### src/rtl/cpu_ctrl_seq.sv
// cpu_ctrl_seq: multi-cycle FETCH/DECODE/EXEC/MEM/WB sequencer with Z/V/N flags and branch resolve.
// Define CTRL_WDOG_EN to add a 4-bit memory-wait watchdog that raises sticky err and halts.
module cpu_ctrl_seq (
  input  logic        clk,
  input  logic        rst_n,
  input  logic [15:0] i_instr,
  input  logic        i_imem_rdy,
  input  logic        i_dmem_rdy,
  input  logic        i_alu_z,
  input  logic        i_alu_v,
  input  logic        i_alu_n,
  output logic        o_imem_req,
  output logic        o_ir_en,
  output logic [3:0]  o_alu_op,
  output logic        o_dmem_req,
  output logic        o_dmem_we,
  output logic        o_rf_we,
  output logic        o_pc_en,
  output logic [1:0]  o_pc_sel,
  output logic [2:0]  o_flags,
  output logic        o_halted,
  output logic        o_err
);
  typedef enum logic [2:0] {BOOT, FETCH, DECODE, EXEC, MEM, WB, HALT} state_t;
  state_t      r_state;
  state_t      w_next;
  logic [15:9] r_ir;
  logic [2:0]  r_flags;
  logic [3:0]  w_op;
  logic [7:0]  w_cond;
  logic        w_taken, w_br, w_mem, w_sw, w_flag_all, w_flag_z, w_to;
  logic        w_unused;
  assign w_unused = &{1'b0, i_instr[8:0]};
  assign w_op = r_ir[15:12];
  assign w_br = (w_op == 4'hC) || (w_op == 4'hD);
  assign w_mem = (w_op == 4'h8) || (w_op == 4'h9);
  assign w_sw = (w_op == 4'h9);
  assign w_flag_all = (r_state == EXEC) && (w_op <= 4'h1);
  assign w_flag_z = (r_state == EXEC) && (w_op inside {4'h2, 4'h4, 4'h5, 4'h6});
  // Condition table indexed by IR[11:9]; flags are {Z,V,N} from the register, never the live ALU.
  assign w_cond = {1'b1, r_flags[1], r_flags[0] | r_flags[2], r_flags[2] | ~r_flags[0],
                   r_flags[0], ~r_flags[2] & ~r_flags[0], r_flags[2], ~r_flags[2]};
  assign w_taken = w_cond[r_ir[11:9]];
  assign o_imem_req = (r_state == FETCH);
  assign o_ir_en = (r_state == FETCH) && i_imem_rdy;
  assign o_alu_op = w_op;
  assign o_dmem_req = (r_state == MEM);
  assign o_dmem_we = (r_state == MEM) && w_sw;
  assign o_rf_we = (r_state == WB);
  assign o_pc_en = (r_state == WB) || ((r_state == EXEC) && w_br) || ((r_state == MEM) && w_sw && i_dmem_rdy);
  assign o_pc_sel = ((r_state == EXEC) && w_br && w_taken) ? ((w_op == 4'hC) ? 2'b01 : 2'b10) : 2'b00;
  assign o_flags = r_flags;
  assign o_halted = (r_state == HALT);
  always_comb begin
    w_next = (r_state == BOOT)                ? FETCH :
             (r_state == FETCH)               ? (i_imem_rdy ? DECODE : FETCH) :
             (r_state == DECODE)              ? ((w_op == 4'hF) ? HALT : EXEC) :
             (r_state == EXEC)                ? (w_mem ? MEM : (w_br ? FETCH : WB)) :
             (r_state == MEM)                 ? (i_dmem_rdy ? (w_sw ? FETCH : WB) : MEM) :
             (r_state == WB)                  ? FETCH : HALT;
  end
`ifdef CTRL_WDOG_EN
  logic [3:0] r_wcnt;
  logic       r_err;
  logic       w_wait;
  assign w_wait = ((r_state == FETCH) && !i_imem_rdy) || ((r_state == MEM) && !i_dmem_rdy);
  assign w_to = w_wait && (r_wcnt == 4'hF);
  assign o_err = r_err;
  always_ff @(posedge clk or negedge rst_n) begin
    if (!rst_n) begin
      r_wcnt <= '0;
      r_err <= 1'b0;
    end else begin
      r_wcnt <= w_wait ? r_wcnt + 4'd1 : 4'd0;
      if (w_to) r_err <= 1'b1;
    end
  end
`else
  assign w_to = 1'b0;
  assign o_err = 1'b0;
`endif
  always_ff @(posedge clk or negedge rst_n) begin
    if (!rst_n) begin
      r_state <= BOOT;
      r_ir <= '0;
      r_flags <= '0;
    end else begin
      r_state <= w_to ? HALT : w_next;
      if (o_ir_en) r_ir <= i_instr[15:9];
      if (w_flag_all) r_flags <= {i_alu_z, i_alu_v, i_alu_n};
      else if (w_flag_z) r_flags[2] <= i_alu_z;
    end
  end
endmodule
### config.mk
export PLATFORM = ihp-sg13g2
export DESIGN_NAME = cpu_ctrl_seq
export DESIGN_NICKNAME = d
export VERILOG_FILES = /design/src/rtl/cpu_ctrl_seq.sv
export SDC_FILE = /design/constraint.sdc
export NUM_CORES = 1
export LEC_CHECK = 0
export BUFFER_PORTS_ARGS = -buffer_cell sg13g2_buf_1
export CORE_AREA = 25 25 88 91
export CTS_CLUSTER_DIAMETER = 50
export DETAILED_ROUTE_END_ITERATION = 8
export DIE_AREA = 0 0 113 116
export HOLD_SLACK_MARGIN = 0.02
export MAX_ROUTING_LAYER = Metal4
export PLACE_DENSITY_LB_ADDON = 0.08
export SYNTH_ARGS = -nofsm -noshare
export SYNTH_HDL_FRONTEND = slang
export SYNTH_SLANG_ARGS = --single-unit
### constraint.sdc
create_clock -name clk -period 1 [get_ports clk]
set_input_delay 0.15 -clock clk [delete_from_list [all_inputs] [get_ports clk]]
set_output_delay 0.15 -clock clk [all_outputs]
set_load 0.01 [all_outputs]
### After elaboration in Yosys (flattened, before gate mapping)

Cells that the tools add are included.

| storage, ports and cells | value |
|---|---|
| output and inout port bits | 17 |
| bits of input ports | 23 |
| register bits | 13 |

| cells by class | value |
|---|---|
| mux-type cells | 18 |
| bitwise operators | 5 |
| order comparisons | 2 |
| reductions and logical operators | 14 |
| equal/unequal tests | 15 |

Operators by type and width:

| operator | count |
|---|---|
| $mux 3 | 11 |
| $eq 4x4->1 const B | 5 |
| $eq 4x3->1 const B | 3 |
| $eq 3x3->1 const B | 3 |
| $logic_and 1x1->1 | 7 |
| $eq 3x2->1 const B | 2 |
| $mux 2 | 3 |
| $eq 4x2->1 const B | 1 |
| $le 4x1->1 const B | 1 |
| $logic_or 1x1->1 | 4 |
| $lt 3x4->1 const B | 1 |
| $reduce_bool 4->1 | 1 |
| $bmux 1 s3 | 1 |
| $eq 3x1->1 const B | 1 |
| $logic_not 3->1 | 1 |
| $mux 1 | 3 |
| $not 1->1 | 2 |
| $or 1x1->1 | 2 |
| $reduce_bool 2->1 | 1 |
| $and 1x1->1 | 1 |

### Logic depth before layout (Yosys ltp)

Gate-level depths: netlist of run 1.

| logic depth | value |
|---|---|
| depth after elaboration | 8 |
| mapped depth | 6 |

### Least setup slack after synthesis of run 1

OpenSTA, ideal clock, no wires.

| timing | value |
|---|---|
| path type | flip-flop to flip-flop |
| from | register r_state[2] |
| to | register r_flags[0], in the netlist o_flags[0] |
| data required time | 878 ps |
| stages on the path, launching flop included | 5 |
| buffers on the path | 0 |
| arrival time | 785 ps |
| setup slack | 93 ps |
| clock period less this slack | 907 ps |
| library setup time | 122 ps |
| path through | dfrbpq_1 > nand2b_2 > or2_2 > nor4_2 > mux2_1 |

| between the ends | value |
|---|---|
| cells in the longest elaborated chain, start to end | 2 |

Ends and longest elaborated chain:

| what | line | text |
|---|---|---|
| start, declared | 25 | `state_t r_state;` |
| start signal, assigned | 88 | `r_state <= w_to ? HALT : w_next;` |
| $eq 3x2->1 | 38 | `assign w_flag_all = (r_state == EXEC) && (w_op <= 4'h1);` |
| $logic_and 1x1->1 | 38 |  |
| end signal, assigned | 90 | `if (w_flag_all) r_flags <= {i_alu_z, i_alu_v, i_alu_n};` |
| end, declared | 28 | `logic [2:0] r_flags;` |

No other way between the ends.
A chain may end at the register's enable or synchronous reset.

### Worst setup path in the final report of run 1

| timing | value |
|---|---|
| from | register r_state[2] |
| to | output o_pc_sel[0] |

| between the ends | value |
|---|---|
| cells in the longest elaborated chain, start to end | 4 |

Ends and longest elaborated chain:

| what | line | text |
|---|---|---|
| $eq 3x2->1 | 51 | `assign o_pc_sel = ((r_state == EXEC) && w_br && w_taken) ? ((w_op == 4'hC) ? 2'b01 : 2'b10) : 2'b00;` |
| $logic_and 1x1->1 (2 in a row) | 51 |  |
| $mux 2 | 51 |  |
| end, declared | 19 | `output logic [1:0] o_pc_sel,` |

No other way between the ends.

==> results of run 1 <==
## sequential cells by signal, indices dropped and copies added, names as in the netlist
name	cells
o_flags	3
r_ir	7
r_state	3
## cells in the mapped netlist, drive strengths merged
library cell / instances / area [sq um]
dfrbpq: 13 / 637
buf: 8 / 92.5
nand2: 8 / 58.1
o21ai: 8 / 72.6
mux2: 7 / 127
nor2: 6 / 43.5
inv: 5 / 29.0
and2: 4 / 36.3
nor2b: 4 / 36.3
a22oi: 3 / 32.5
and3: 3 / 38.1
nand4: 3 / 32.7
nor3: 3 / 27.2
a21o: 2 / 25.4
nand3: 2 / 18.1
nor4: 2 / 32.7
or2: 2 / 21.8
and4: 1 / 14.5
nand2b: 1 / 14.5
nand3b: 1 / 12.7
tielo: 1 / 7.26
## layer usage
layer	vias to the layer above	part of all wire	GRT usage
Metal5	-	0	-
Metal3	10	0.39	0.0501
Metal4	0	0.0063	0
Metal2	311	0.60	0.100
Metal1	402	-	-
## stage by stage
step / cell area (sq um) / std cells
floorplan: 1410 / 87
global placement: 1620 / 120
detailed placement: 1620 / 120
CTS: 1820 / 131
global route: 1910 / 136
finish: 1910 / 136
## critical path, delay by kind of cell (launching register included)
kind,cells,cell delay [ns]
flops,1,0.19
simple gates,4,0.49
buf+inv,1,0.08
## cells in the final DEF (no fill, tap or decap)
| master | count |
|---|---|
| a22oi_1 | 3 |
| nand3_1 | 2 |
| buf_8 | 6 |
| nand4_1 | 3 |
| or2_2 | 2 |
| buf_1 | 36 |
| dfrbpq_1 | 8 |
| nor2b_1 | 2 |
| nor3_2 | 2 |
| nand2_1 | 6 |
| nand2b_2 | 1 |
| a21o_1 | 2 |
| o21ai_1 | 8 |
| and4_1 | 1 |
| buf_2 | 14 |
| and3_1 | 2 |
| nand2_2 | 2 |
| nand3b_1 | 1 |
| inv_1 | 5 |
| nor4_2 | 2 |
| nor3_1 | 1 |
| and2_1 | 4 |
| mux2_1 | 7 |
| inv_2 | 1 |
| nor2_1 | 5 |
| nor2b_2 | 2 |
| nor2_2 | 1 |
| tielo | 1 |
| dfrbpq_2 | 5 |
| and3_2 | 1 |
## final cells by class
class	instances	area, sq um	share of cell area
sequential	13	646	0.339
multi-input combinational	60	688	0.361
clock inverter	1	5.44	0.00286
timing repair buffer	53	503	0.264
inverter	5	29.0	0.0152
clock buffer	3	27.2	0.0143
tie	1	7.26	0.00381
## path summary, 6_finish.rpt
kind	startpoint	to	slack, ns
setup / recovery	r_state[2]	o_pc_sel[0]	-0.08
hold / removal	i_instr[11]	r_ir[11]	0.13
setup reg to reg	r_state[2]	r_ir[14]	0.02
hold reg to reg	o_flags[1]	o_flags[1]	0.36
max in group asynchronous	rst_n	r_ir[10]	0.54
min in group asynchronous	rst_n	r_ir[9]	0.26
## power groups by stage
stage | clock network, mW | logic [mW] | registers, mW
2_1_floorplan | 0 | 0.625 | 1.22
3_3_place_gp | 0 | 0.905 | 1.21
4_1_cts | 0.183 | 1.12 | 1.21
3_5_place_dp | 0 | 0.922 | 1.21
5_1_grt | 0.205 | 1.34 | 1.23
6_report | 0.175 | 1.20 | 1.21
## kinds of logic (layout without fill, tap and decap cells)
group | Yosys count | count (layout) | synth area share
muxes | 7 | 7 | 0.0901
and+or+nand+nor | 40 | 40 | 0.274
buffers and inverters | 13 | 62 | 0.0862
AOI/OAI and AO/OA | 13 | 13 | 0.0926
other | 1 | 1 | 0.00515
DFF | 13 | 13 | 0.452
## what timing repair did
item	in CTS	in global routing
setup buffers	7	5
endpoints found under the setup margin	5	12
gates resized for setup	27	9
pin swaps	6	3
==> flow_metrics.tcl, run 1 <==
set metrics [dict create \
    outcome "complete, but fails checks" \
    violations "setup timing" \
    syn-cell-area_sq_mm 0.00141 \
    cts_tree "built" \
    setup_violations 5 \
    setup_ws_ns -0.0844 \
    end_kind "output port" \
    start_kind "register" \
    synth.net_count 110 \
    grt_pass1_vias 768 \
    max_stage_delay_ns 0.19 \
    syn_inst 87 \
    dp.final_hpwl_mm 2.71 \
    peakVddDrop_mv 7.55 \
    grt_pass1_wl_mm 5.14 \
    final_nets 160 \
    required_ns 0.85 \
    htree_levels 1 \
    power_mw 2.58 \
    die_h_microns 116 \
    rsz0062_at_grt "true" \
    path_class "reg2out" \
    pin_count 40 \
    p_leak_nw 136 \
    max-cap-violations 0 \
    whs_ns 0.125 \
    ys_seq_area_frac 0.452 \
    routedLengthmetal2_mm 2.03 \
    finalCritPeriodShare 1.08 \
    synth_cell_type_count 25 \
    slowest_stage "dfrbpq_1" \
    hold_path.class "in2reg" \
    drt-total-wl_mm 3.36 \
    path_cells "nand2b_2 > or2_2 > nor3_2 > and3_1 > buf_2" \
    clockRootBuffer "buf_2" \
    power.share.clock 0.068 \
    antenna_left 0 \
    max_freq_ghz 0.922 \
    n_fill_cell 275 \
    timing.slew.headroom 0.939 \
    pre_cts_ws_ns 0.0102 \
    path_max_fanout 2 \
    worstRegToRegCells 7 \
    ctsHoldBuffers 0 \
    grt_usage 0.0501 \
    io_buffers 29 \
    hold_viol 0 \
    p_comb_frac 0.465 \
    worst_ep_arrival_time_ns 0.93 \
    grt-ovfl-total 0 \
    ys_seq_elements 13 \
    clk_latency_ns 0.18 \
    start_util 0.352 \
    worst_slew_pin_slew_ns 0.154 \
    area_delta_synth_final_pct 35.1 \
    grt_max_degree 9 \
    drt_iter0_drc 61 \
    fin_crit_ns 1.08 \
    die_w_microns 113 \
    ys_warn_count 1 \
    clkTransAtPathRegs_ns 0.08 \
    metal3_length_mm 1.31 \
    swShare 0.317 \
    globalplace.congestion 0.602 \
    cts_sinks 13 \
    tap_cells 0 \
    whs_path_depth 3 \
    switchingPower_uw 818 \
    cts_buffers 3 \
    coreArea_sq_mm 0.00401 \
    dr.pass1.iters 3 \
    avgViaCountPerCell 5.32 \
    metal4_length_microns 21 \
    rows 17 \
    wire_per_inst_microns 24.7 \
    dieArea_sq_mm 0.0131 \
    drv_fanout 0 \
    drive_above_1_share 0.287 \
    final_util 0.475 \
    finClkSkew_ns 0.00795 \
    synth_area_per_cell_sq_um 16.2 \
    ctsLongestPathBuffers 2 \
    maxSlewViolCount 0 \
    route.vias.total 723 \
    p_int_mw 1.77 \
    fin_setup_tns_ns -0.353 \
    power.density_mw_per_mm2 1360 \
    grt_antenna_before_repair 0 \
    diodes 0 \
    drcViolationCount 0 \
    seq_power_share 0.467 \
]
No activity file was read; power rests on OpenSTA's default activity.
==> run 2: changes to the inputs <==
--- a/config.mk
+++ b/config.mk
@@ -6,10 +6,10 @@
 export NUM_CORES = 1
 export LEC_CHECK = 0
 export BUFFER_PORTS_ARGS = -buffer_cell sg13g2_buf_1
-export CORE_AREA = 25 25 88 91
+export CORE_AREA = 30 30 93 96
 export CTS_CLUSTER_DIAMETER = 50
 export DETAILED_ROUTE_END_ITERATION = 8
-export DIE_AREA = 0 0 113 116
+export DIE_AREA = 0 0 123 126
 export HOLD_SLACK_MARGIN = 0.02
 export MAX_ROUTING_LAYER = Metal4
 export PLACE_DENSITY_LB_ADDON = 0.08
==> flow_metrics.tcl, run 2 (synthesized netlist as in run 1, its figures left out) <==
set metrics [dict create \
    outcome "complete, but fails checks" \
    violations "setup timing" \
    worst_slew_pin_slew_ns 0.183 \
    largest_reg_flops 7 \
    power.share.clock 0.061 \
    start_util 0.352 \
    setup_violations 8 \
    htree_levels 1 \
    grt-ovfl-total 0 \
    grt_usage 0.0428 \
    antenna_left 0 \
    wire_per_inst_microns 24.5 \
    top_register "r_ir" \
    io_buffers 29 \
    start_kind "register" \
    dr.pass1.iters 4 \
    peakVddDrop_mv 7.49 \
    final_common_cell "buf_1" \
    diodes 0 \
    rsz0062_at_grt "true" \
    maxSlewViolCount 0 \
    route.vias.total 781 \
    finClkSkew_ns 0.00252 \
    finalCritPeriodShare 1.11 \
    area_delta_synth_final_pct 42.3 \
    grt_max_degree 9 \
    grt_pass1_wl_mm 5.33 \
    drcViolationCount 0 \
    globalplace.congestion 0.622 \
    drv_fanout 0 \
    final_nets 169 \
    fin_crit_ns 1.11 \
    cts_tree "built" \
    coreArea_sq_mm 0.00401 \
    path_class "reg2out" \
    cts_buffers 3 \
    worst_ep_arrival_time_ns 0.96 \
    final_cell_mix "40 x buf_1, 18 x buf_2, 9 x dfrbpq_1, 8 x o21ai_1" \
    avgViaCountPerCell 5.39 \
    pin_count 40 \
    power_mw 2.68 \
    grt_pass1_vias 807 \
    p_leak_nw 134 \
    grt_antenna_before_repair 0 \
    end_kind "output port" \
    swShare 0.317 \
    die_h_microns 126 \
    max-cap-violations 0 \
    rows 17 \
    timing.slew.headroom 0.927 \
    path_cells "nand2b_2 > or2_2 > nor3_2 > and3_1 > buf_2" \
    required_ns 0.85 \
    dp.final_hpwl_mm 2.76 \
    p_int_mw 1.83 \
    whs_ns 0.129 \
    power.density_mw_per_mm2 1340 \
    path_max_fanout 2 \
    hold_viol 0 \
    slowest_stage "dfrbpq_2" \
    switchingPower_uw 850 \
    clkTransAtPathRegs_ns 0.07 \
    drt-total-wl_mm 3.55 \
    ctsLongestPathBuffers 2 \
    path_buf_inv 1 \
    dieArea_sq_mm 0.0155 \
    cp_top_family "simple AND/OR/NAND/NOR gates" \
    max_stage_delay_ns 0.20 \
    drt_iter0_drc 63 \
    ctsHoldBuffers 0 \
    max_freq_ghz 0.902 \
    die_w_microns 123 \
    p_comb_frac 0.487 \
    clk_latency_ns 0.17 \
    clockRootBuffer "buf_2" \
    setup_ws_ns -0.109 \
    drive_above_1_share 0.317 \
    seq_power_share 0.452 \
    r2r_slack_ns -0.03 \
    hold_path.class "in2reg" \
    tap_cells 0 \
    cts_sinks 13 \
]
==> run 2: cell types whose count changed in the layout (fill, tap and decap cells not counted) <==
cell	before	now
buf_1	36	40
buf_2	14	18
nor2_1	5	3
nor2_2	1	3
buf_8	6	7
dfrbpq_1	8	9
dfrbpq_2	5	4
nor3_1	1	0
nor3_2	2	3
==> run 2: cell type report <==
| type | instances | area, sq um |
|---|---|---|
| tie | 1 | 7.26 |
| clock inverter | 1 | 5.44 |
| sequential | 13 | 644 |
| multi-input combinational | 60 | 702 |
| clock buffer | 3 | 27.2 |
| inverter | 5 | 29.0 |
| timing repair buffer | 62 | 591 |
| fill | 256 | 2000 |
==> run 2: metrics by stage <==
| step | area, sq um | std cells | TNS [ns] | setup WS [ns] | util |
|---|---|---|---|---|---|
| floorplan | 1410 | 87 | 0 | 0.0932 | - |
| global placement | 1640 | 121 | 0 | 0.0132 | 0.409 |
| detailed placement | 1640 | 121 | 0 | 0.00196 | 0.409 |
| CTS | 1890 | 139 | -0.458 | -0.106 | 0.471 |
| global route | 2010 | 145 | -1.05 | -0.169 | 0.500 |
| finish | 2010 | 145 | -0.446 | -0.109 | 0.500 |
==> run 2: power by group through the flow <==
stage	logic, mW	clock network [mW]	registers (mW)
after global placement	0.920	0	1.21
after floorplan	0.625	0	1.22
after detailed placement	0.931	0	1.21
after global routing	1.42	0.190	1.25
final	1.31	0.164	1.21
after CTS	1.16	0.174	1.21
==> run 2: timing repair <==
item / 4_1_cts / 5_1_grt
setup endpoints to repair: 5 / 17
pin swaps: 10 / 9
setup buffers: 14 / 11
resized for setup: 28 / 20
cloned: 0 / 0
==> run 2: worst register-to-register path: stages, from the launching register on <==
cell and delay (ns):
dfrbpq_2 0.20, buf_2 0.08, buf_8 0.08, nor2b_2 0.06, and3_2 0.18, buf_8 0.09, buf_1 0.07, buf_1 0.08
nand2_1 0.06, o21ai_1 0.04
==> run 2: layer usage <==
metal / wire (microns) / global-route usage / vias up
Metal5: 0 / - / -
Metal4: 52 / 0 / 0
Metal3: 1400 / 0.0452 / 13
Metal2: 2090 / 0.0825 / 349
Metal1: - / - / 419
==> run 2: worst paths after layout <==
check	depth (start not counted)	to	startpoint
worst max-delay path	5	o_pc_sel[0]	r_state[2]
worst max register to register	9	r_ir[12]	r_state[2]
max in group asynchronous	2	o_flags[2]	rst_n
worst min-delay path	3	r_ir[11]	i_instr[11]
min in group asynchronous	1	r_ir[9]	rst_n
worst min register to register	1	r_ir[9]	r_ir[9]
==> run 3: changes to the inputs <==
--- a/config.mk
+++ b/config.mk
@@ -13,6 +13,7 @@
 export HOLD_SLACK_MARGIN = 0.02
 export MAX_ROUTING_LAYER = Metal4
 export PLACE_DENSITY_LB_ADDON = 0.08
+export SETUP_SLACK_MARGIN = 0.02
 export SYNTH_ARGS = -nofsm -noshare
 export SYNTH_HDL_FRONTEND = slang
 export SYNTH_SLANG_ARGS = --single-unit
==> flow_metrics.tcl, run 3 (synthesized netlist as in run 1, its figures left out) <==
set metrics [dict create \
    fin_setup_tns_ns -0.417 \
    clockRootBuffer "buf_2" \
    cts_tree "built" \
    top_register "r_ir" \
    place_inst 121 \
    rows 17 \
    dieArea_sq_mm 0.0155 \
    rsz0062_at_grt "true" \
    path_buf_inv 1 \
    path_max_fanout 2 \
    path_cells "nand2b_2 > or2_2 > nor3_2 > and3_1 > buf_2" \
    worst_slew_pin_slew_ns 0.183 \
    hold_viol 0 \
    clkTransAtPathRegs_ns 0.07 \
    die_h_microns 126 \
    start_kind "register" \
    grt-ovfl-total 0 \
    power.density_mw_per_mm2 1330 \
    stdcell_count 145 \
    ctsHoldBuffers 0 \
    largest_reg_flops 7 \
    cts_buffers 3 \
    dp.final_hpwl_mm 2.76 \
    whs_ns 0.131 \
    n_fill_cell 253 \
    switchingPower_uw 853 \
    hold_path.class "in2reg" \
    outcome "complete, but fails checks" \
    swShare 0.316 \
    p_comb_frac 0.491 \
    ctsLongestPathBuffers 2 \
    maxSlewViolCount 0 \
    p_int_mw 1.85 \
    antenna_left 0 \
    io_buffers 29 \
    coreArea_sq_mm 0.00401 \
    fin_crit_ns 1.11 \
    p_leak_nw 134 \
    grt_usage 0.0428 \
    grt_max_degree 9 \
    violations "setup timing" \
    tap_cells 0 \
    start_util 0.352 \
    drcViolationCount 0 \
    pin_count 40 \
    drt_iter0_drc 70 \
    setup_violations 6 \
    diodes 0 \
    max-cap-violations 0 \
    drive_above_1_share 0.331 \
    cts_sinks 13 \
    end_kind "output port" \
    path_class "reg2out" \
    finalCritPeriodShare 1.11 \
    slowest_stage "dfrbpq_2" \
    max_freq_ghz 0.902 \
    grt_pass1_wl_mm 5.33 \
    drv_fanout 0 \
    dr.pass1.iters 4 \
    power.share.clock 0.061 \
    finClkSkew_ns 0.00253 \
    avgViaCountPerCell 5.36 \
    final_cell_mix "39 x buf_1, 18 x buf_2, 9 x dfrbpq_1, 8 x o21ai_1, 8 x buf_8" \
    seq_power_share 0.449 \
    drt-total-wl_mm 3.56 \
    final_nets 169 \
    final_common_cell "buf_1" \
    area_delta_synth_final_pct 43.8 \
    clk_latency_ns 0.17 \
    cp_top_family "simple AND/OR/NAND/NOR gates" \
    setup_ws_ns -0.109 \
    worst_ep_arrival_time_ns 0.96 \
    grt_antenna_before_repair 0 \
    timing.slew.headroom 0.927 \
    wire_per_inst_microns 24.5 \
    peakVddDrop_mv 8.50 \
    max_stage_delay_ns 0.20 \
    die_w_microns 123 \
    globalplace.congestion 0.622 \
    route.vias.total 777 \
    grt_pass1_vias 807 \
    htree_levels 1 \
    required_ns 0.85 \
]
## run 3: layout make-up
cell class                 count  area, sq um  area share
clock inverter                 1         5.44     0.00269
multi-input combinational     60          706       0.348
sequential                    13          644       0.318
timing repair buffer          62          608       0.300
tie                            1         7.26     0.00358
clock buffer                   3         27.2      0.0134
inverter                       5         29.0      0.0143
## run 3: power groups by stage
stage / logic [mW] / clock network (mW) / registers, mW
2_1_floorplan: 0.625 / 0 / 1.22
3_3_place_gp: 0.920 / 0 / 1.21
3_5_place_dp: 0.931 / 0 / 1.21
4_1_cts: 1.17 / 0.174 / 1.21
5_1_grt: 1.44 / 0.190 / 1.25
6_report: 1.33 / 0.164 / 1.21
## run 3: timing repair
item,CTS,global route
endpoints found under the setup margin,6,17
resized for setup,30,19
endpoints found under the hold margin,0,0
pin swaps,10,8
setup buffers,14,10
## run 3: metal layers
metal   global-route usage  vias to the layer above  share of wire  wire length (microns)
Metal5                   -                        -              0                      0
Metal3              0.0452                       10           0.39                   1390
Metal1                   -                      419              -                      -
Metal2              0.0825                      348           0.60                   2130
Metal4                   0                        0         0.0087                     31
## run 3: through the flow
step	instance area [sq um]	setup WS [ns]	util	total power, mW
floorplan	1410	0.0932	-	1.85
global placement	1640	0.0132	0.409	2.13
detailed placement	1640	0.00196	0.409	2.14
CTS	1900	-0.106	0.473	2.54
global route	2030	-0.169	0.505	2.88
finish	2030	-0.109	0.505	2.70
## run 3: final timing paths
| kind | from | end | slack [ns] | cells past startpoint |
|---|---|---|---|---|
| setup reg to reg | r_state[2] | r_ir[12] | -0.03 | 9 |
| min in group asynchronous | rst_n | r_ir[9] | 0.29 | 1 |
| hold / removal | i_instr[11] | r_ir[11] | 0.13 | 3 |
| hold reg to reg | r_ir[9] | r_ir[9] | 0.36 | 1 |
| max in group asynchronous | rst_n | o_flags[2] | 0.59 | 2 |
| setup / recovery | r_state[2] | o_pc_sel[0] | -0.11 | 5 |
## run 3: worst reg2reg max path: cells and delay by family, from the launching register on
kind / cells / stage delay [ns]
buf+inv: 5 / 0.40
simple gates: 3 / 0.30
flops: 1 / 0.20
compound gates: 1 / 0.04
